Note: the PDK is modified. The flow below ran on ASAP7 with modified .lib files, in which the cells' delays, pin capacitances and power were randomly rescaled. The results are therefore not those of the original ASAP7. The other PDK files (.lef, .gds, wire RC) are unchanged.

## config.mk

```make
export PLATFORM = asap7
export DESIGN_NAME = alu_exec_unit
export DESIGN_NICKNAME = d
export VERILOG_FILES = /design/src/rtl/alu_pkg.sv /design/src/rtl/add_carry.sv /design/src/rtl/alu_exec_unit.sv
export SDC_FILE = /design/constraint.sdc
export NUM_CORES = 1
export LEC_CHECK = 0
export BUFFER_PORTS_ARGS = -buffer_cell BUFx2_ASAP7_75t_R
export CAP_MARGIN = 20
export CELL_PAD_IN_SITES_DETAIL_PLACEMENT = 1
export CELL_PAD_IN_SITES_GLOBAL_PLACEMENT = 1
export CORE_UTILIZATION = 48
export CORNER = TC
export CTS_CLUSTER_SIZE = 16
export DETAILED_ROUTE_END_ITERATION = 10
export PLACE_DENSITY = 0.88
export SLEW_MARGIN = 25
export SYNTH_ARGS = -nofsm -noshare
export SYNTH_HDL_FRONTEND = slang
export SYNTH_SLANG_ARGS = --single-unit
export TC_NLDM_LIB_FILES = /design/modified/asap7sc7p5t_AO_RVT_TT_nldm_211120.lib /design/modified/asap7sc7p5t_INVBUF_RVT_TT_nldm_220122.lib /design/modified/asap7sc7p5t_OA_RVT_TT_nldm_211120.lib /design/modified/asap7sc7p5t_SIMPLE_RVT_TT_nldm_211120.lib /design/modified/asap7sc7p5t_SEQ_RVT_TT_nldm_220123.lib
```

## constraint.sdc

```tcl
# times in ps, capacitances in fF
create_clock -name clk -period 3280 [get_ports clk]
set_clock_uncertainty 20 [all_clocks]
set_input_delay 984 -clock clk [delete_from_list [all_inputs] [get_ports clk]]
set_output_delay 984 -clock clk [all_outputs]
set_load 1 [all_outputs]
```

## src/rtl/alu_pkg.sv

```systemverilog
// ----------------------------------------------------------------------------
// alu_pkg
// Shared constants for the LEGv8 execute stage: 4-bit ALU operation codes,
// the R-type opcodes (ins[31:21]) recognised by ALU control, the ALUOp
// encodings driven by main control, and the ALU-control decode function.
// ----------------------------------------------------------------------------
package alu_pkg;

   // ALU operation codes
   localparam logic [3:0] ALU_AND   = 4'b0000;
   localparam logic [3:0] ALU_ORR   = 4'b0001;
   localparam logic [3:0] ALU_ADD   = 4'b0010;
   localparam logic [3:0] ALU_SUB   = 4'b0110;
   localparam logic [3:0] ALU_PASSB = 4'b0111;
   localparam logic [3:0] ALU_NOR   = 4'b1100;
   localparam logic [3:0] ALU_ILL   = 4'b1111;

   // R-type opcodes, ins[31:21]
   localparam logic [10:0] OPC_ADD = 11'b10001011000;
   localparam logic [10:0] OPC_SUB = 11'b11001011000;
   localparam logic [10:0] OPC_AND = 11'b10001010000;
   localparam logic [10:0] OPC_ORR = 11'b10101010000;

   // ALUOp encodings from main control
   localparam logic [1:0] ALUOP_MEM   = 2'b00;  // loads/stores: address add
   localparam logic [1:0] ALUOP_CBZ   = 2'b01;  // CBZ: pass B through for zero test
   localparam logic [1:0] ALUOP_RTYPE = 2'b10;  // decode by opcode
   localparam logic [1:0] ALUOP_RSVD  = 2'b11;  // unused by main control, treated as add

   // ALU-control decode: (ALUOp, opcode) -> ALU operation code
   function automatic logic [3:0] alu_decode(input logic [1:0]  op,
                                             input logic [10:0] opc);
      logic [3:0] code;
      case (op)
         ALUOP_MEM:   code = ALU_ADD;
         ALUOP_CBZ:   code = ALU_PASSB;
         ALUOP_RSVD:  code = ALU_ADD;
         ALUOP_RTYPE: begin
            case (opc)
               OPC_ADD: code = ALU_ADD;
               OPC_SUB: code = ALU_SUB;
               OPC_AND: code = ALU_AND;
               OPC_ORR: code = ALU_ORR;
               default: code = ALU_ILL;
            endcase
         end
         default:     code = ALU_ILL;
      endcase
      return code;
   endfunction

endpackage

```

## src/rtl/add_carry.sv

```systemverilog
// ----------------------------------------------------------------------------
// add_carry
// Combinational WIDTH-bit adder with carry-in and carry-out. Sum wraps
// modulo 2^WIDTH; cout_o is the carry out of bit WIDTH-1.
// Ports:
//   a_i, b_i  : WIDTH-bit addends
//   cin_i     : carry-in (1 turns a + ~b into a two's complement subtract)
//   sum_o     : WIDTH-bit sum
//   cout_o    : carry-out
// ----------------------------------------------------------------------------
module add_carry #(
   parameter int WIDTH = 64
) (
   input  logic [WIDTH-1:0] a_i,
   input  logic [WIDTH-1:0] b_i,
   input  logic             cin_i,
   output logic [WIDTH-1:0] sum_o,
   output logic             cout_o
);

   logic [WIDTH:0] wide_s;

   // Zero-extend by one bit so the top bit of the sum is the carry-out
   assign wide_s = {1'b0, a_i} + {1'b0, b_i} + {{WIDTH{1'b0}}, cin_i};
   assign sum_o  = wide_s[WIDTH-1:0];
   assign cout_o = wide_s[WIDTH];

endmodule

```

## src/rtl/alu_exec_unit.sv

```systemverilog
// ----------------------------------------------------------------------------
// alu_exec_unit
// Registered execute stage of the LEGv8 datapath: ALU-control decode, a
// 64-bit ALU with N/Z/C/V flags, and the PC+4 / PC+offset adders. All
// outputs are registered (one-cycle latency) and cleared by async reset.
// Ports:
//   clk, reset          : rising-edge clock, async active-high reset
//   in_valid            : inputs valid this cycle (copied to out_valid)
//   ins                 : instruction; only ins[31:21] is decoded
//   alu_op              : ALUOp from main control
//   data_a, data_b      : ALU operands (B already muxed with immediate)
//   pc, branch_offset   : PC and shifted sign-extended branch offset
//   out_valid, alu_ctrl : registered valid and decoded ALU operation
//   alu_result + flags  : registered result, zero/negative/carry/overflow
//   pc_plus4(_carry)    : registered pc + PC_INC and its carry-out
//   pc_branch(_carry)   : registered pc + branch_offset and its carry-out
// ----------------------------------------------------------------------------
module alu_exec_unit
   import alu_pkg::*;
#(
   parameter int WIDTH  = 64,
   parameter int PC_INC = 4
) (
   input  logic             clk,
   input  logic             reset,
   input  logic             in_valid,
   input  logic [31:0]      ins,
   input  logic [1:0]       alu_op,
   input  logic [WIDTH-1:0] data_a,
   input  logic [WIDTH-1:0] data_b,
   input  logic [WIDTH-1:0] pc,
   input  logic [WIDTH-1:0] branch_offset,
   output logic             out_valid,
   output logic [3:0]       alu_ctrl,
   output logic [WIDTH-1:0] alu_result,
   output logic             zero,
   output logic             negative,
   output logic             carry,
   output logic             overflow,
   output logic [WIDTH-1:0] pc_plus4,
   output logic             pc_plus4_carry,
   output logic [WIDTH-1:0] pc_branch,
   output logic             pc_branch_carry
);

   localparam logic [WIDTH-1:0] PC_INC_W = WIDTH'(PC_INC);

   logic [3:0]       ctrl_d;
   logic             is_sub_s;
   logic [WIDTH-1:0] add_b_s;
   logic [WIDTH-1:0] add_sum_s;
   logic             add_cout_s;
   logic [WIDTH-1:0] result_d;
   logic             carry_d;
   logic             overflow_d;
   logic [WIDTH-1:0] pc_plus4_d;
   logic             pc_plus4_carry_d;
   logic [WIDTH-1:0] pc_branch_d;
   logic             pc_branch_carry_d;

   logic             valid_q;
   logic [3:0]       ctrl_q;
   logic [WIDTH-1:0] result_q;
   logic             zero_q;
   logic             negative_q;
   logic             carry_q;
   logic             overflow_q;
   logic [WIDTH-1:0] pc_plus4_q;
   logic             pc_plus4_carry_q;
   logic [WIDTH-1:0] pc_branch_q;
   logic             pc_branch_carry_q;

   // Register/immediate field bits are not needed by ALU control
   logic unused_ins_s;
   assign unused_ins_s = ^ins[20:0];

   // ALU-control decode from ALUOp and the 11-bit opcode
   always_comb begin
      ctrl_d = alu_decode(alu_op, ins[31:21]);
   end

   // Subtract reuses the adder as A + ~B + 1, so carry means "no borrow"
   assign is_sub_s = (ctrl_d == ALU_SUB);
   assign add_b_s  = is_sub_s ? ~data_b : data_b;

   add_carry #(.WIDTH(WIDTH)) u_alu_add (
      .a_i    (data_a),
      .b_i    (add_b_s),
      .cin_i  (is_sub_s),
      .sum_o  (add_sum_s),
      .cout_o (add_cout_s)
   );

   add_carry #(.WIDTH(WIDTH)) u_pc_add (
      .a_i    (pc),
      .b_i    (PC_INC_W),
      .cin_i  (1'b0),
      .sum_o  (pc_plus4_d),
      .cout_o (pc_plus4_carry_d)
   );

   add_carry #(.WIDTH(WIDTH)) u_branch_add (
      .a_i    (pc),
      .b_i    (branch_offset),
      .cin_i  (1'b0),
      .sum_o  (pc_branch_d),
      .cout_o (pc_branch_carry_d)
   );

   // ALU result and C/V flags; C and V are meaningful only for add/sub
   always_comb begin
      result_d   = {WIDTH{1'b0}};
      carry_d    = 1'b0;
      overflow_d = 1'b0;
      case (ctrl_d)
         ALU_AND:   result_d = data_a & data_b;
         ALU_ORR:   result_d = data_a | data_b;
         ALU_ADD, ALU_SUB: begin
            result_d   = add_sum_s;
            carry_d    = add_cout_s;
            // Adder operands share a sign but the sum's sign differs.
            // With B inverted for subtract this is the subtract rule too.
            overflow_d = (data_a[WIDTH-1] == add_b_s[WIDTH-1]) &&
                         (add_sum_s[WIDTH-1] != data_a[WIDTH-1]);
         end
         ALU_PASSB: result_d = data_b;
         ALU_NOR:   result_d = ~(data_a | data_b);
         default:   result_d = {WIDTH{1'b0}};
      endcase
   end

   // Output register bank: loads every cycle, cleared by async reset
   always_ff @(posedge clk or posedge reset) begin
      if (reset) begin
         valid_q           <= 1'b0;
         ctrl_q            <= 4'b0000;
         result_q          <= {WIDTH{1'b0}};
         zero_q            <= 1'b0;
         negative_q        <= 1'b0;
         carry_q           <= 1'b0;
         overflow_q        <= 1'b0;
         pc_plus4_q        <= {WIDTH{1'b0}};
         pc_plus4_carry_q  <= 1'b0;
         pc_branch_q       <= {WIDTH{1'b0}};
         pc_branch_carry_q <= 1'b0;
      end else begin
         valid_q           <= in_valid;
         ctrl_q            <= ctrl_d;
         result_q          <= result_d;
         zero_q            <= (result_d == {WIDTH{1'b0}});
         negative_q        <= result_d[WIDTH-1];
         carry_q           <= carry_d;
         overflow_q        <= overflow_d;
         pc_plus4_q        <= pc_plus4_d;
         pc_plus4_carry_q  <= pc_plus4_carry_d;
         pc_branch_q       <= pc_branch_d;
         pc_branch_carry_q <= pc_branch_carry_d;
      end
   end

   assign out_valid       = valid_q;
   assign alu_ctrl        = ctrl_q;
   assign alu_result      = result_q;
   assign zero            = zero_q;
   assign negative        = negative_q;
   assign carry           = carry_q;
   assign overflow        = overflow_q;
   assign pc_plus4        = pc_plus4_q;
   assign pc_plus4_carry  = pc_plus4_carry_q;
   assign pc_branch       = pc_branch_q;
   assign pc_branch_carry = pc_branch_carry_q;

endmodule

```

## asap7_excerpts/config.mk

```make
# Excerpt of asap7/config.mk
# The design's config.mk overrides what is set with ?=.
export DONT_USE_CELLS          = *x1p*_ASAP7* *xp*_ASAP7*
export DONT_USE_CELLS          += SDF* ICG*
export IO_PLACER_H             ?= M4
export IO_PLACER_V             ?= M5
export PLACE_DENSITY ?= 0.60
export MIN_ROUTING_LAYER       ?= M2
export MIN_CLK_ROUTING_LAYER   ?= M4
export MAX_ROUTING_LAYER       ?= M7
```

## asap7_excerpts/tech.lef

```lef
# Excerpt of asap7/lef/asap7_tech_1x_201209.lef
LAYER M1
  TYPE ROUTING ;
  DIRECTION VERTICAL ;
  PITCH 0.036 ;
  WIDTH 0.018 ;
END M1
LAYER M2
  TYPE ROUTING ;
  DIRECTION HORIZONTAL ;
  WIDTH 0.018 ;
  PITCH 0.045 0.036 ;
END M2
LAYER M3
  TYPE ROUTING ;
  DIRECTION VERTICAL ;
  PITCH 0.036 ;
  WIDTH 0.018 ;
END M3
LAYER M4
  TYPE ROUTING ;
  DIRECTION HORIZONTAL ;
  PITCH 0.048 ;
  WIDTH 0.024 ;
END M4
LAYER M5
  TYPE ROUTING ;
  DIRECTION VERTICAL ;
  PITCH 0.048 ;
  WIDTH 0.024 ;
END M5
LAYER M6
  TYPE ROUTING ;
  DIRECTION HORIZONTAL ;
  PITCH 0.064 ;
  WIDTH 0.032 ;
END M6
LAYER M7
  TYPE ROUTING ;
  DIRECTION VERTICAL ;
  PITCH 0.064 ;
  WIDTH 0.032 ;
  TYPE ROUTING ;
  DIRECTION VERTICAL ;
END M7
# Excerpt of asap7/lef/asap7sc7p5t_28_R_1x_220121a.lef
SITE asap7sc7p5t
  CLASS CORE ;
  SIZE 0.054 BY 0.270 ;
END asap7sc7p5t
```

## asap7_excerpts/setRC.tcl

```tcl
# Excerpt of asap7/setRC.tcl
# kohm/um and fF/um, for estimates until the routed wires are extracted.
set_layer_rc -layer M2 -resistance 4.62311E-02 -capacitance 1.84542E-01
set_layer_rc -layer M3 -resistance 3.63251E-02 -capacitance 1.53955E-01
set_layer_rc -layer M4 -resistance 2.03083E-02 -capacitance 1.89434E-01
set_layer_rc -layer M5 -resistance 1.93005E-02 -capacitance 1.71593E-01
set_layer_rc -layer M6 -resistance 1.18619E-02 -capacitance 1.76146E-01
set_layer_rc -layer M7 -resistance 1.25311E-02 -capacitance 1.47030E-01
set_wire_rc -signal -resistance 3.23151E-02 -capacitance 1.73323E-01
set_wire_rc -clock -resistance 5.13971E-02 -capacitance 1.44549E-01
```

## asap7_excerpts/modified/cells.lib

```liberty
/* modified .lib (not the original values) */
/* An excerpt, not the whole library; the values are the modified ones that the flow read. Cells:
   for some kinds of gate, the type with the most instances after synthesis of the first run. It
   also covers part of the worst setup path after synthesis of the first run. Delay tables are given
   for some arcs of that path, cut to the rows and columns near its slews and loads. Where several
   tables fit an arc's edges, the slowest sets its delay; tables that set no delay on this path are
   left out. Further tables are examples, with their first few index points only. Units and nominal
   conditions, the same in each file, are given once. Other cells, attributes and tables are
   omitted. */
/* /design/modified/asap7sc7p5t_AO_RVT_TT_nldm_211120.lib (modified) */
library (asap7sc7p5t_AO_RVT_TT_nldm_211120) {
  delay_model : table_lookup;
  capacitive_load_unit (1,ff);
  leakage_power_unit : "1pW";
  time_unit : "1ps";
  voltage_unit : "1V";
  nom_voltage : 0.7;
  lu_table_template (delay_template_7x7_x1) {
    variable_1 : input_net_transition;
    variable_2 : total_output_net_capacitance;
  }
  power_lut_template (power_template_7x7_x1) {
    variable_1 : input_transition_time;
    variable_2 : total_output_net_capacitance;
  }
  cell (AO211x2_ASAP7_75t_R) {
    area : 0.23328;
    pin (Y) {
      direction : output;
      function : "(A1 * A2) + (B) + (C)";
      max_capacitance : 92.16;
      timing () {
        related_pin : "C";
        timing_sense : positive_unate;
        timing_type : combinational;
        when : "(A1 * !A2 * !B)";
        cell_fall (delay_template_7x7_x1) {
          index_1 ("20, 40, 80");
          index_2 ("1.44, 2.88, 5.76");
          values ( \
            "29.2571, 33.0242, 39.2696", \
            "34.8886, 38.7213, 45.0771", \
            "42.4019, 46.2915, 52.7672" \
          );
        }
      }
    }
    pin (A1) {
      direction : input;
      capacitance : 1.04035;
    }
    pin (A2) {
      direction : input;
      capacitance : 0.980248;
    }
    pin (B) {
      direction : input;
      capacitance : 0.943154;
    }
    pin (C) {
      direction : input;
      capacitance : 0.988849;
    }
  }
  cell (AO21x1_ASAP7_75t_R) {
    area : 0.08748;
    leakage_power () {
      value : 201.413;
    }
    pin (Y) {
      direction : output;
      function : "(A1 * A2) + (B)";
      max_capacitance : 46.08;
      internal_power () {
        related_pin : "B";
        when : "(!A1 * !A2)";
        rise_power (power_template_7x7_x1) {
          index_1 ("5, 10, 20");
          index_2 ("0.72, 1.44, 2.88");
          values ( \
            "0.0950077, 0.0988184, 0.101938", \
            "0.0910973, 0.0946928, 0.0979273", \
            "0.0872658, 0.0902961, 0.0943779" \
          );
        }
      }
    }
    pin (A1) {
      direction : input;
      capacitance : 0.639429;
    }
    pin (A2) {
      direction : input;
      capacitance : 0.655523;
    }
    pin (B) {
      direction : input;
      capacitance : 0.656348;
    }
  }
}
/* /design/modified/asap7sc7p5t_INVBUF_RVT_TT_nldm_220122.lib (modified) */
library (asap7sc7p5t_INVBUF_RVT_TT_nldm_211120) {
  lu_table_template (delay_template_7x7_x1) {
    variable_1 : input_net_transition;
    variable_2 : total_output_net_capacitance;
  }
  cell (BUFx2_ASAP7_75t_R) {
    area : 0.0729;
    leakage_power () {
      value : 203.275;
    }
    pin (Y) {
      direction : output;
      function : "A";
      max_capacitance : 92.16;
    }
    pin (A) {
      direction : input;
      capacitance : 0.625106;
    }
  }
  cell (BUFx3_ASAP7_75t_R) {
    area : 0.08748;
    pin (Y) {
      direction : output;
      function : "A";
      max_capacitance : 92.16;
      timing () {
        related_pin : "A";
        timing_sense : positive_unate;
        timing_type : combinational;
        cell_fall (delay_template_7x7_x1) {
          index_1 ("10, 20");
          index_2 ("2.88, 5.76");
          values ( \
            "26.5307, 31.3774", \
            "31.265, 36.0849" \
          );
        }
      }
    }
    pin (A) {
      direction : input;
      capacitance : 0.73662;
    }
  }
  cell (INVx1_ASAP7_75t_R) {
    area : 0.04374;
    leakage_power () {
      value : 60.3674;
    }
    pin (Y) {
      direction : output;
      function : "!A";
      max_capacitance : 46.08;
      timing () {
        related_pin : "A";
        timing_sense : negative_unate;
        timing_type : combinational;
        cell_rise (delay_template_7x7_x1) {
          index_1 ("5, 10");
          index_2 ("0.72, 1.44");
          values ( \
            "7.94322, 11.3174", \
            "10.0043, 13.3583" \
          );
        }
      }
    }
    pin (A) {
      direction : input;
      capacitance : 0.762511;
    }
  }
}
/* /design/modified/asap7sc7p5t_OA_RVT_TT_nldm_211120.lib (modified) */
library (asap7sc7p5t_OA_RVT_TT_nldm_211120) {
  lu_table_template (delay_template_7x7_x1) {
    variable_1 : input_net_transition;
    variable_2 : total_output_net_capacitance;
  }
  cell (OA21x2_ASAP7_75t_R) {
    area : 0.10206;
    leakage_power () {
      value : 161.818;
    }
    pin (Y) {
      direction : output;
      function : "(A1 * B) + (A2 * B)";
      max_capacitance : 92.16;
      timing () {
        related_pin : "A2";
        timing_sense : positive_unate;
        timing_type : combinational;
        cell_rise (delay_template_7x7_x1) {
          index_1 ("20, 40, 80, 160");
          index_2 ("1.44, 2.88, 5.76");
          values ( \
            "43.8926, 50.3806, 61.4997", \
            "53.3013, 59.8782, 71.0799", \
            "65.6633, 72.2902, 83.5821", \
            "82.247, 89.2426, 100.753" \
          );
        }
      }
    }
    pin (A1) {
      direction : input;
      capacitance : 0.460388;
    }
    pin (A2) {
      direction : input;
      capacitance : 0.48546;
    }
    pin (B) {
      direction : input;
      capacitance : 0.475303;
    }
  }
}
/* /design/modified/asap7sc7p5t_SIMPLE_RVT_TT_nldm_211120.lib (modified) */
library (asap7sc7p5t_SIMPLE_RVT_TT_nldm_211120) {
  lu_table_template (delay_template_7x7_x1) {
    variable_1 : input_net_transition;
    variable_2 : total_output_net_capacitance;
  }
  power_lut_template (power_template_7x7_x1) {
    variable_1 : input_transition_time;
    variable_2 : total_output_net_capacitance;
  }
  cell (AND2x2_ASAP7_75t_R) {
    area : 0.08748;
    leakage_power () {
      value : 196.22;
    }
    pin (Y) {
      direction : output;
      function : "(A * B)";
      max_capacitance : 92.16;
      timing () {
        related_pin : "B";
        timing_sense : positive_unate;
        timing_type : combinational;
        cell_fall (delay_template_7x7_x1) {
          index_1 ("20, 40");
          index_2 ("1.44, 2.88, 5.76");
          values ( \
            "33.8778, 38.1748, 45.5552", \
            "42.8573, 47.3035, 54.6611" \
          );
        }
      }
    }
    pin (A) {
      direction : input;
      capacitance : 0.420494;
    }
    pin (B) {
      direction : input;
      capacitance : 0.4579;
    }
  }
  cell (FAx1_ASAP7_75t_R) {
    area : 0.20412;
    pin (CON) {
      direction : output;
      function : "(!A * !B) + (!A * !CI) + (!B * !CI)";
      max_capacitance : 46.08;
      timing () {
        related_pin : "B";
        timing_sense : negative_unate;
        timing_type : combinational;
        when : "(!A * CI)";
        cell_rise (delay_template_7x7_x1) {
          index_1 ("5, 10, 20");
          index_2 ("1.44, 2.88");
          values ( \
            "42.4467, 60.5899", \
            "44.583, 62.8562", \
            "49.6931, 67.977" \
          );
        }
      }
    }
    pin (SN) {
      direction : output;
      function : "(A * B * !CI) + (A * !B * CI) + (!A * B * CI) + (!A * !B * !CI)";
      max_capacitance : 46.08;
    }
    pin (A) {
      direction : input;
      capacitance : 2.11927;
    }
    pin (B) {
      direction : input;
      capacitance : 2.31618;
    }
    pin (CI) {
      direction : input;
      capacitance : 1.73357;
    }
  }
  cell (MAJx2_ASAP7_75t_R) {
    area : 0.13122;
    leakage_power () {
      value : 224.171;
    }
    pin (Y) {
      direction : output;
      function : "(A * B) + (A * C) + (B * C)";
      max_capacitance : 92.16;
    }
    pin (A) {
      direction : input;
      capacitance : 0.693237;
    }
    pin (B) {
      direction : input;
      capacitance : 1.30814;
    }
    pin (C) {
      direction : input;
      capacitance : 1.11245;
    }
  }
  cell (NAND2x1_ASAP7_75t_R) {
    area : 0.08748;
    leakage_power () {
      value : 83.0243;
    }
    pin (Y) {
      direction : output;
      function : "(!A) + (!B)";
      max_capacitance : 46.08;
      timing () {
        related_pin : "A";
        timing_sense : negative_unate;
        timing_type : combinational;
        cell_rise (delay_template_7x7_x1) {
          index_1 ("5, 10");
          index_2 ("0.72, 1.44");
          values ( \
            "18.9901, 24.4146", \
            "22.1293, 27.7318" \
          );
        }
      }
    }
    pin (A) {
      direction : input;
      capacitance : 0.782245;
    }
    pin (B) {
      direction : input;
      capacitance : 0.782361;
    }
  }
  cell (NOR2x1_ASAP7_75t_R) {
    area : 0.08748;
    leakage_power () {
      value : 82.8834;
    }
    pin (Y) {
      direction : output;
      function : "(!A * !B)";
      max_capacitance : 46.08;
    }
    pin (A) {
      direction : input;
      capacitance : 1.12152;
    }
    pin (B) {
      direction : input;
      capacitance : 1.13924;
    }
  }
  cell (NOR3x1_ASAP7_75t_R) {
    area : 0.16038;
    pin (Y) {
      direction : output;
      function : "(!A * !B * !C)";
      max_capacitance : 46.08;
      timing () {
        related_pin : "B";
        timing_sense : negative_unate;
        timing_type : combinational;
        cell_fall (delay_template_7x7_x1) {
          index_1 ("10, 20, 40, 80");
          index_2 ("0.72, 1.44");
          values ( \
            "22.9535, 27.6726", \
            "29.1727, 34.1268", \
            "38.7698, 45.134", \
            "51.8567, 60.9293" \
          );
        }
      }
    }
    pin (A) {
      direction : input;
      capacitance : 1.47374;
    }
    pin (B) {
      direction : input;
      capacitance : 1.4316;
    }
    pin (C) {
      direction : input;
      capacitance : 1.38342;
    }
  }
  cell (OR3x1_ASAP7_75t_R) {
    area : 0.08748;
    pin (Y) {
      direction : output;
      function : "(A) + (B) + (C)";
      max_capacitance : 46.08;
      timing () {
        related_pin : "A";
        timing_sense : positive_unate;
        timing_type : combinational;
        cell_fall (delay_template_7x7_x1) {
          index_1 ("20, 40");
          index_2 ("1.44, 2.88");
          values ( \
            "55.1832, 65.0001", \
            "64.4017, 74.3247" \
          );
        }
      }
    }
    pin (A) {
      direction : input;
      capacitance : 0.621084;
    }
    pin (B) {
      direction : input;
      capacitance : 0.580715;
    }
    pin (C) {
      direction : input;
      capacitance : 0.581015;
    }
  }
  cell (OR4x1_ASAP7_75t_R) {
    area : 0.10206;
    leakage_power () {
      value : 97.7096;
    }
    pin (Y) {
      direction : output;
      function : "(A) + (B) + (C) + (D)";
      max_capacitance : 46.08;
    }
    pin (A) {
      direction : input;
      capacitance : 0.625984;
    }
    pin (B) {
      direction : input;
      capacitance : 0.579448;
    }
    pin (C) {
      direction : input;
      capacitance : 0.575166;
    }
    pin (D) {
      direction : input;
      capacitance : 0.595594;
    }
  }
  cell (TIEHIx1_ASAP7_75t_R) {
    area : 0.04374;
    leakage_power () {
      value : 0.990821;
    }
    pin (H) {
      direction : output;
      function : "1";
    }
  }
  cell (XOR2x2_ASAP7_75t_R) {
    area : 0.16038;
    leakage_power () {
      value : 368.514;
    }
    pin (Y) {
      direction : output;
      function : "(A * !B) + (!A * B)";
      max_capacitance : 92.16;
      timing () {
        related_pin : "A";
        timing_sense : positive_unate;
        timing_type : combinational;
        when : "!B";
        cell_rise (delay_template_7x7_x1) {
          index_1 ("5, 10, 20");
          index_2 ("1.44, 2.88, 5.76");
          values ( \
            "32.4762, 37.9841, 47.4236", \
            "34.1769, 39.681, 49.1203", \
            "37.3304, 42.8088, 52.2152" \
          );
        }
      }
      internal_power () {
        related_pin : "B";
        when : "!A";
        rise_power (power_template_7x7_x1) {
          index_1 ("5, 10, 20");
          index_2 ("1.44, 2.88, 5.76");
          values ( \
            "0.138641, 0.142977, 0.14852", \
            "0.136679, 0.141254, 0.146874", \
            "0.134728, 0.138802, 0.142065" \
          );
        }
      }
    }
    pin (A) {
      direction : input;
      capacitance : 1.0958;
    }
    pin (B) {
      direction : input;
      capacitance : 1.15672;
    }
  }
}
/* /design/modified/asap7sc7p5t_SEQ_RVT_TT_nldm_220123.lib (modified) */
library (asap7sc7p5t_SEQ_RVT_TT_nldm_220123) {
  lu_table_template (delay_template_7x7) {
    variable_1 : input_net_transition;
    variable_2 : total_output_net_capacitance;
  }
  power_lut_template (passive_power_template_7x1) {
    variable_1 : input_transition_time;
  }
  cell (DFFASRHQNx1_ASAP7_75t_R) {
    area : 0.37908;
    leakage_power () {
      value : 357.808;
    }
    pin (QN) {
      direction : output;
      function : "IQN";
      max_capacitance : 46.08;
      timing () {
        related_pin : "CLK";
        timing_sense : non_unate;
        timing_type : rising_edge;
        cell_rise (delay_template_7x7) {
          index_1 ("5, 10, 20");
          index_2 ("0.72, 1.44");
          values ( \
            "64.1075, 70.5907", \
            "66.2634, 72.7445", \
            "70.4576, 76.9604" \
          );
        }
      }
    }
    pin (CLK) {
      direction : input;
      capacitance : 0.462899;
      internal_power () {
        when : "(!D * !RESETN * !SETN * !QN)";
        rise_power (passive_power_template_7x1) {
          index_1 ("5, 10, 20");
          values ( \
            "0.232302, 0.229774, 0.225528" \
          );
        }
      }
    }
    pin (D) {
      direction : input;
      capacitance : 0.561679;
    }
    pin (RESETN) {
      direction : input;
      capacitance : 0.73979;
    }
    pin (SETN) {
      direction : input;
      capacitance : 1.07945;
    }
    ff (IQN,IQNN) {
      clear : "!SETN";
      clocked_on : "CLK";
      next_state : "!D";
      preset : "!RESETN";
    }
  }
}
```

Results with the modified .lib:
; Use of the excerpt's cells after synthesis of the first run
[synth_cells_by_type]
columns = cell, count, area_um2
row1 = AO21x1, 382, 33.417
row2 = INVx1, 360, 15.746
row3 = AND2x2, 259, 22.657
row4 = DFFASRHQNx1, 202, 76.574
row5 = XOR2x2, 174, 27.906
row6 = NAND2x1, 133, 11.635
row7 = BUFx2, 118, 8.602
row8 = MAJx2, 114, 14.959
row9 = OR4x1, 93, 9.492
row10 = OA21x2, 59, 6.022
row11 = OR3x1, 48, 4.199
row12 = NOR2x1, 23, 2.012
row13 = AO211x2, 4, 0.933
row14 = BUFx3, 4, 0.350
row15 = NOR3x1, 3, 0.481
row16 = FAx1, 2, 0.408
row17 = TIEHIx1, 1, 0.044
row18 = types not in the excerpt (29), 698, 85.468
row19 = all cells, 2677, 320.906

; Slew, load and delay along the worst setup path after synthesis of the first run
; OpenSTA, ideal clock, no wires.
[synth_path_start]
path_kind = input port to flip-flop
port_arrival_ps = 984.0
[synth_path_arcs]
columns = cell, arc, edge_in_out, input_slew_ps, fanout, load_fF, arc_delay_ps
row1 = OR2x2, A to Y, fall to fall, 0.0, 1, 0.53, 32.8
row2 = OR5x2, E to Y, fall to fall, 13.6, 6, 4.27, 110.6
row3 = BUFx6f, A to Y, fall to fall, 51.0, 10, 5.73, 41.2
row4 = BUFx3, A to Y, fall to fall, 16.5, 10, 5.64, 34.2
row5 = OR4x1, B to Y, fall to fall, 22.3, 2, 0.93, 65.2
row6 = AND2x2, B to Y, fall to fall, 26.0, 1, 2.32, 39.2
row7 = FAx1, B to CON, fall to rise, 18.0, 4, 2.60, 63.4
row8 = OA21x2, A2 to Y, rise to rise, 104.6, 1, 0.45, 66.1
row9 = OA33x2, B1 to Y, rise to rise, 19.3, 2, 1.26, 51.7
row10 = AND4x1, B to Y, rise to rise, 24.2, 5, 3.50, 63.8
row11 = OA211x2, A2 to Y, rise to rise, 53.6, 4, 2.48, 72.2
row12 = OA21x2, A2 to Y, rise to rise, 34.3, 5, 2.92, 57.3
row13 = OA211x2, A1 to Y, rise to rise, 32.9, 3, 2.39, 64.7
row14 = NOR3x1, B to Y, rise to fall, 32.8, 1, 0.58, 34.2
row15 = OR3x2, B to Y, fall to fall, 41.7, 2, 1.55, 71.9
row16 = AO211x2, C to Y, fall to fall, 24.9, 1, 0.58, 28.4
row17 = OR4x1, C to Y, fall to fall, 8.9, 1, 0.60, 59.9
row18 = OR4x1, D to Y, fall to fall, 21.9, 1, 0.60, 65.0
row19 = OR4x1, D to Y, fall to fall, 21.9, 1, 0.62, 65.2
row20 = OR3x1, A to Y, fall to fall, 22.2, 1, 2.69, 64.7
row21 = NOR3x2, C to Y, fall to rise, 41.4, 1, 0.56, 32.2
[synth_capture]
t_arrival_ps = 2168.0
required_time_ps = 3231.2
path_slack_ps = 1063.2

Results with the modified .lib:
==> flow_summary.ini, run 1 <==
[run_status]
status = completed

[floorplanning]
dieArea_sq_um = 776
fp.dieH_microns = 27.9
num_rows = 95
core_area_sq_um = 662
initial_core_util = 0.485
fp.dieW_microns = 27.9
io_pins = 496

[synth]
synth_area_sq_um = 321
synth-seq-cells = 202
syn_inst = 2677
synth_cell_type_count = 46
ys.flop_type = DFFASRHQNx1
syn_area_per_cell_sq_um = 0.120
yosysTopAreaCellShare = 0.239
synth_area_leaders = DFFASRHQNx1 24%, AO21x1 10%, XOR2x2 8.7%
synth.most_common_cell = AO21x1
ys_seq_area_frac = 0.239
synthArstFlopShare = 1.00
synth_commonest_cells = 382 x AO21x1, 360 x INVx1, 259 x AND2x2, 202 x DFFASRHQNx1, 174 x XOR2x2
yosys.area.top_type = DFFASRHQNx1
ys_warn_count = 1

[critical_path]
max_stage_delay_ps = 108
crit_type = input pin to flop
arrival_ps = 2295
worstPathRequired_ps = 3343
path_max_fanout = 104
critPathSlowestCell = OR5x2
cp-start-kind = input pin
end_kind = flop
path_cells = BUFx2 -> OR2x2 -> OR5x2 -> BUFx6f -> OA31x2 -> FAx1 -> OA21x2 -> OA33x2 -> AND4x1 -> OA211x2 -> OA31x2 -> OR2x2 -> XNOR2x2 -> OAI21x1 -> OR5x1 -> OR4x1 -> OR4x1 -> OR4x1 -> OR3x1 -> NOR3x2
crit_top_cell = OR4x1

[cts]
cts-buffers-inserted = 16
cts_tree = built
clk_path_buf_depth = 3
ctsHoldBuffers = 0
cts_sinks = 202
clk_pin_slew_ps = 18
cts_setup_buffers = 0
cts-root-buf = BUFx8
h-tree-depth = 1
cts_resized = 0

[timing]
min_period_ps = 2233
tightest_slew_ps = 265
setup_viol = 0
grt_setup_unrepaired = no
final.period_utilization = 0.681
fmax_mhz = 448
finalHoldViolCount = 0
slew_headroom = 0.172
drv_slew = 0
tns_ps = 0

[detailed_routing]
num_vias = 28400
drc = 0
vias_per_cell = 8.11
antenna_left = 0
drtIter0Drc = 655
drt_wl_total_microns = 10300
wire_per_inst_microns = 2.94
drt-pass1-iter-count = 6

[global_routing]
grt_overflow_total = 0
grt_usage = 0.152
grt_pass1_vias = 26100
grt_pass1_wl_microns = 14900
grt_max_degree = 105

[power]
powerDensity_mw_per_mm2 = 636
leakage_nw = 364
irDropWorstVdd_mv = 0.478
power.total_w = 0.000236

[finish]
n_antenna_cell = 0
finalNonFillerCells = 3502
nNetsFinal = 3559
fill_cells = 5061
drive_above_1_share = 0.434
syn_to_final_growth_pct = 15.5

[placement]
io_buffers = 474
place_congestion = 0.622
hpwl_microns = 8210
place_inst = 3481

[hold_path]
hp-class = input pin to flop

[job]
cap_violations = 0
==> stage by stage <==
stage	setup slack (ps)	util	hold slack, ps	instance area (sq um)
5_1_grt	1033	0.560	842	371
2_1_floorplan	1063	-	951	330
3_3_place_gp	957	0.550	972	364
6_report	1047	0.560	848	371
3_5_place_dp	947	0.550	972	364
4_1_cts	1062	0.558	846	369
==> sequential cells by signal, summed over array words and instances (netlist names) <==
signal and flops:
pc_branch 64, pc_plus4 64, alu_result 63, alu_ctrl 4, carry 1, negative 1
out_valid 1, overflow 1, pc_branch_carry 1, pc_plus4_carry 1, zero 1
==> final timing paths <==
| kind | start | to | slack, ps | cells after the start |
|---|---|---|---|---|
| worst max-delay path | ins[28] | zero | 1047 | 20 |
| max in group asynchronous | reset | pc_plus4[1] | 2185 | 3 |
| min in group asynchronous | reset | pc_plus4[59] | 882 | 2 |
| worst min-delay path | in_valid | out_valid | 848 | 1 |
==> per-layer routing <==
| layer | wire (microns) | GRT usage | vias up |
|---|---|---|---|
| M1 | - | - | 10300 |
| M2 | 3300 | 0.328 | 15700 |
| M7 | 0 | 0 | - |
| M4 | 1470 | 0.0522 | 361 |
| M5 | 537 | 0.0446 | 2 |
| M3 | 4990 | 0.318 | 2130 |
| M6 | 2 | 0 | 0 |
==> layout by cell type, fill, tap and decap left out, types with 4 or more instances in the layout <==
master,netlist,final
AO211x2,4,4
OR2x2,78,78
XOR2x2,174,174
BUFx16f,0,14
NAND2x1,133,133
INVx1,360,359
AOI22x1,4,4
AND4x1,92,92
OR3x1,48,48
AND5x1,14,14
OA21x2,59,59
AND3x1,105,105
OA31x2,5,5
OR4x1,93,93
NAND3x1,5,5
AO32x1,72,72
NOR2x1,23,23
DFFASRHQNx1,202,202
OAI21x1,21,21
BUFx3,4,6
OA211x2,56,56
BUFx2,118,474
BUFx24,0,4
AND2x2,259,259
AO221x1,32,32
AOI211x1,7,7
AOI21x1,31,31
AO31x2,10,10
XNOR2x2,134,134
AO21x1,382,382
BUFx6f,1,8
MAJx2,114,114
TIEHIx1,1,202
OR5x1,5,5
AOI221x1,7,7
==> kinds of logic after synthesis <==
logic type | count (synthesis) | share of synthesized area
compound gates | 705 | 0.234
xor+xnor | 309 | 0.154
fa+ha+maj | 116 | 0.0479
buf+inv | 483 | 0.0774
flops | 202 | 0.239
other cells | 1 | 0.000136
simple gates | 861 | 0.247
==> final cells by class <==
| class | instances | area [sq um] | share of cell area |
|---|---|---|---|
| tie | 202 | 8.84 | 0.0238 |
| timing repair buffer | 491 | 37.6 | 0.101 |
| sequential | 202 | 76.6 | 0.207 |
| clock buffer | 18 | 5.45 | 0.0147 |
| inverter | 360 | 15.8 | 0.0426 |
| multi-input combinational | 1991 | 219 | 0.592 |
| tap | 238 | 6.94 | 0.0187 |
==> critical path, delay by kind of cell <==
kind / cells / cell delay (ps)
xor+xnor: 1 / 46
buf+inv: 2 / 91
fa+ha+maj: 1 / 75
simple gates: 10 / 693
compound gates: 6 / 385
==> where the power goes <==
part,total (W),leakage [nW],switching (W),internal (W)
Clock,0.0000562,12.8,0.0000276,0.0000286
Sequential,0.0000673,44.3,0.00000397,0.0000633
Combinational,0.000112,307,0.0000622,0.0000496
Total,0.000236,364,0.0000937,0.000141
(Power assumes the default switching activity.)
==> run 2, diff against run 1 <==
--- a/config.mk
+++ b/config.mk
@@ -9,11 +9,11 @@
 export CAP_MARGIN = 20
 export CELL_PAD_IN_SITES_DETAIL_PLACEMENT = 1
 export CELL_PAD_IN_SITES_GLOBAL_PLACEMENT = 1
-export CORE_UTILIZATION = 48
+export CORE_UTILIZATION = 44
 export CORNER = TC
 export CTS_CLUSTER_SIZE = 16
 export DETAILED_ROUTE_END_ITERATION = 10
-export PLACE_DENSITY = 0.88
+export PLACE_DENSITY = 0.82
 export SLEW_MARGIN = 25
 export SYNTH_ARGS = -nofsm -noshare
 export SYNTH_HDL_FRONTEND = slang
==> constraint.sdc (replaced) <==
# times in ps, capacitances in fF
create_clock -name clk -period 2240 [get_ports clk]
set_clock_uncertainty 20 [all_clocks]
set_input_delay 672 -clock clk [delete_from_list [all_inputs] [get_ports clk]]
set_output_delay 672 -clock clk [all_outputs]
set_load 1 [all_outputs]
Results with the modified .lib:
==> run 2 against run 1 <==
Net effect:
- global-route usage down 1.4 points
- via count down 0.67%
- count of clock-buffer cells in the layout unchanged
- worst hold slack worse by 310 ps
- combinational power up 46%
- sequential power up 46%
- routed wire length down 1.7%
- cell count up 0.43%
- non-clock buffer count up 5
- critical path depth unchanged
- clock power up 45%
- largest cell class unchanged
- core utilization down 4.4 points
==> flow_summary.ini, run 2 (synthesis results as in run 1) <==
[run_status]
status = completed

[detailed_routing]
m2_length_microns = 3490
vias_per_cell = 8.02
drt-pass1-iter-count = 4
drc = 0
wl_m3_microns = 4880
num_vias = 28200
drt_wl_total_microns = 10100
wl_m4_microns = 1260
wire_per_inst_microns = 2.88
drtIter0Drc = 581
antenna_left = 0

[timing]
drv_slew = 0
setup_viol = 0
fmax_mhz = 525
whs_ps = 537
tns_ps = 0
finalHoldViolCount = 0
tightest_slew_ps = 244
grt_setup_unrepaired = no
slew_headroom = 0.239
min_period_ps = 1904
final.period_utilization = 0.850

[cts]
clk_path_buf_depth = 3
cts_setup_buffers = 0
cts_sinks = 202
h-tree-depth = 1
cts_resized = 0
cts_tree = built
clk_pin_slew_ps = 18
cts-root-buf = BUFx8
cts-buffers-inserted = 16
ctsHoldBuffers = 0

[critical_path]
cp-start-kind = input pin
end_kind = flop
crit_type = input pin to flop
worstPathRequired_ps = 2300
path_max_fanout = 10
arrival_ps = 1964

[global_routing]
grt_max_degree = 103
grt_pass1_wl_microns = 14700
grt_pass1_vias = 25800
grt_overflow_total = 0
grt_usage = 0.138

[floorplanning]
fp.dieW_microns = 29.0
core_area_sq_um = 720
initial_core_util = 0.446
io_pins = 496
fp.dieH_microns = 29.0
num_rows = 99
dieArea_sq_um = 841

[hold_path]
hp-class = input pin to flop

[finish]
syn_to_final_growth_pct = 15.8
layout_common_cells = 474 x BUFx2, 382 x AO21x1, 359 x INVx1
nNetsFinal = 3564
n_antenna_cell = 0
final_common_cell = BUFx2
drive_above_1_share = 0.435

[placement]
hpwl_microns = 8210
place_congestion = 0.607
io_buffers = 474

[power]
powerDensity_mw_per_mm2 = 924
irDropWorstVdd_mv = 0.977
leakage_nw = 364

[job]
cap_violations = 0
==> run 2: changes by cell type in the layout (fill, tap and decap cells not counted), sizes merged <==
cell  previous run  this run
BUF            509       514
==> run 2: layer usage <==
layer,vias to the layer above,part of all wire,GRT usage
M7,-,0,0
M6,0,0.000099,0
M5,4,0.049,0.0381
M4,353,0.12,0.0353
M3,1972,0.48,0.286
M2,15600,0.34,0.313
M1,10300,-,-
==> run 2: critical path, stage by stage <==
cell	delay, ps
BUFx2	23
OR2x2	40
OR5x2	131
OR4x1	90
AND2x2	43
FAx1	75
OA21x2	72
OA33x2	54
AND4x1	68
OA211x2	83
OA31x2	70
OR2x2	54
XNOR2x2	45
OAI21x1	24
OR5x1	92
OR4x1	73
OR4x1	70
OR4x1	70
OR3x1	72
NOR3x2	35
==> run 2: final timing paths <==
| kind | start | endpoint | slack, ps | cells after the start |
|---|---|---|---|---|
| max | ins[28] | zero | 336 | 20 |
| min | in_valid | out_valid | 537 | 1 |
| max in group asynchronous | reset | pc_branch[43] | 1406 | 5 |
| min in group asynchronous | reset | alu_result[4] | 545 | 2 |
==> run 2: final cells by class <==
class	instances	area [sq um]
Sequential cell	202	76.6
Tap cell	248	7.23
Timing Repair Buffer	496	38.2
Clock buffer	18	5.45
Multi-Input combinational cell	1991	219
Inverter	360	15.8
Tie cell	202	8.84
Fill cell	5375	349
==> run 2: power breakdown <==
group	switching [W]	internal (W)	leakage, nW	total [W]
Combinational	0.0000900	0.0000731	307	0.000163
Sequential	0.00000558	0.0000926	44.3	0.0000983
Clock	0.0000399	0.0000418	12.8	0.0000817
Total	0.000135	0.000208	364	0.000343
==> run 2: metrics by stage <==
step / utilization / total power (W) / std cells / instance area (sq um) / setup slack [ps]
after global placement: 0.506 / 0.000259 / 3495 / 364 / 246
final: 0.516 / 0.000343 / 3517 / 371 / 336
after floorplan: - / 0.000213 / 2878 / 330 / 335
after CTS: 0.514 / 0.000344 / 3513 / 370 / 352
after global routing: 0.516 / 0.000356 / 3517 / 371 / 321
after detailed placement: 0.506 / 0.000262 / 3495 / 364 / 240
==> run 3, diff against run 2 <==
--- a/config.mk
+++ b/config.mk
@@ -5,11 +5,12 @@
 export SDC_FILE = /design/constraint.sdc
 export NUM_CORES = 1
 export LEC_CHECK = 0
+export ABC_AREA = 1
 export BUFFER_PORTS_ARGS = -buffer_cell BUFx2_ASAP7_75t_R
 export CAP_MARGIN = 20
 export CELL_PAD_IN_SITES_DETAIL_PLACEMENT = 1
 export CELL_PAD_IN_SITES_GLOBAL_PLACEMENT = 1
-export CORE_UTILIZATION = 44
+export CORE_UTILIZATION = 45
 export CORNER = TC
 export CTS_CLUSTER_SIZE = 16
 export DETAILED_ROUTE_END_ITERATION = 10
Results with the modified .lib:
==> run 3 against run 2 <==
Net effect:
- design area is 17% higher
- maximum frequency up 17%
- worst hold slack worse by 1.5 ps
- core utilization down 0.41 points
- critical path type unchanged
- largest power group unchanged
==> flow_summary.ini, run 3 <==
[finish]
final_common_cell = INVx1
nNetsFinal = 4258
utilization = 0.512
multiInputGateArea_sq_um = 259
layout_common_cells = 887 x INVx1, 474 x BUFx2, 456 x AND2x2
drive_above_1_share = 0.368
syn_to_final_growth_pct = 12.9
seqCellArea_sq_um = 76.6
n_antenna_cell = 0
fill_cells = 6379

[global_routing]
grt_pass1_wl_microns = 15900
grt_overflow_total = 0
grt_usage = 0.130
grt_max_degree = 94
grt_pass1_vias = 28700

[synth]
synth.most_common_cell = INVx1
syn_area_per_cell_sq_um = 0.115
synth_cell_type_count = 39
synth_area_sq_um = 386
synth_area_leaders = DFFASRHQNx1 20%, AOI21x1 11%, AO31x2 11%
ys.flop_type = DFFASRHQNx1
yosys.area.top_type = DFFASRHQNx1
synth_commonest_cells = 888 x INVx1, 456 x AND2x2, 378 x AOI21x1, 227 x AO21x1, 202 x DFFASRHQNx1
ys_seq_area_frac = 0.198
ys_warn_count = 1
synth-seq-cells = 202
synthArstFlopShare = 1.00
syn_inst = 3356
yosysTopAreaCellShare = 0.198

[detailed_routing]
antenna_left = 0
num_vias = 30700
m2_length_microns = 3990
drt-pass1-iter-count = 4
wl_m4_microns = 1210
drtIter0Drc = 583
drt_wl_total_microns = 10800
drc = 0
wl_m3_microns = 5160
wire_per_inst_microns = 2.54
vias_per_cell = 7.26

[cts]
cts_resized = 0
clk_pin_slew_ps = 17
cts_tree = built
ctsHoldBuffers = 0
cts_setup_buffers = 0
clk_path_buf_depth = 3
cts-root-buf = BUFx8
cts-buffers-inserted = 16
cts_sinks = 202
h-tree-depth = 1

[power]
irDropWorstVdd_mv = 0.483
leakage_nw = 435
power.total_w = 0.000371
powerDensity_mw_per_mm2 = 852

[hold_path]
hold_depth = 1
min_to = out_valid
hold_start = in_valid
hp-class = input pin to flop

[job]
cap_violations = 0

[critical_path]
max_stage_delay_ps = 99
critPathSlowestCell = BUFx6f
arrival_ps = 1693
cp_num_buf_inv = 4
crit_top_cell = AND2x2
path_max_fanout = 70
path_cells = BUFx2 -> NOR2x1 -> AND3x1 -> BUFx6f -> BUFx6f -> AND4x1 -> OAI21x1 -> AND2x2 -> AND2x2 -> AND2x2 -> AND2x2 -> NAND2x2 -> INVx1 -> NAND2x2 -> AOI21x1 -> OAI21x1 -> AND2x2 -> AND2x2 -> AND2x2 -> AND3x1 -> AND2x2 -> AND3x2
cp_top_family = simple AND/OR/NAND/NOR gates
worstPathRequired_ps = 2311
crit_type = input pin to flop
cp-start-kind = input pin
end_kind = flop

[floorplanning]
num_rows = 108
fp.dieW_microns = 31.3
initial_core_util = 0.453
dieArea_sq_um = 979
core_area_sq_um = 852
fp.dieH_microns = 31.3
io_pins = 496

[placement]
io_buffers = 474
hpwl_microns = 9330
place_congestion = 0.617

[timing]
slew_headroom = 0.213
tightest_slew_ps = 252
min_period_ps = 1622
setup_viol = 0
finalHoldViolCount = 0
final.period_utilization = 0.724
fmax_mhz = 616
grt_setup_unrepaired = no
tns_ps = 0
drv_slew = 0

[run_status]
status = completed
## run 3: cell count changes after synthesis, sizes merged, moves of 113 or more
cell,change
AND2,+243
AO21,-154
AO31,+168
AOI21,+347
INV,+532
OAI21,+139
XNOR2,-113
## run 3: logic make-up after synthesis
kind of cell / share of synthesized area
compound gates: 0.369
xor+xnor: 0.0802
fa+ha+maj: 0.00174
buf+inv: 0.131
flops: 0.198
other cells: 0.000113
simple gates: 0.219
## run 3: area by class of cell
cell class                      count  area share
Clock buffer                       17      0.0118
Sequential cell                   202       0.176
Timing Repair Buffer              500      0.0900
Tap cell                          271      0.0181
Tie cell                          202      0.0203
Clock inverter                      1    0.000870
Multi-Input combinational cell   2149       0.594
Inverter                          892      0.0897
## run 3: routing by layer
layer,part of all wire,track usage
M7,0,0
M6,0,0
M5,0.036,0.0282
M4,0.11,0.0331
M3,0.48,0.266
M2,0.37,0.305
## run 3: power by group
| part | switching, W | internal (W) | total, W |
|---|---|---|---|
| sequential | 0.00000554 | 0.0000926 | 0.0000981 |
| clock | 0.0000412 | 0.0000399 | 0.0000812 |
| combinational | 0.000116 | 0.0000756 | 0.000192 |
## run 3: through the flow
step	hold slack (ps)	instances	worst slack [ps]	instance area, sq um
final	536	4234	618	436
after global routing	529	4234	602	436
after detailed placement	661	4210	511	428
after global placement	660	4208	511	428
after CTS	528	4228	639	434
after floorplan	639	3557	807	395
## run 3: how the worst max path moves through the flow
| stage | start | endpoint | slack [ps] | depth (start not counted) |
|---|---|---|---|---|
| 2_1_floorplan | ins[31] | zero | 807 | 22 |
| 3_3_place_gp | ins[29] | zero | 511 | 19 |
| 3_5_place_dp | ins[29] | zero | 511 | 19 |
| 4_1_cts | ins[29] | zero | 639 | 19 |
| 5_1_grt | ins[29] | zero | 602 | 22 |
| 6_report | ins[29] | zero | 618 | 22 |
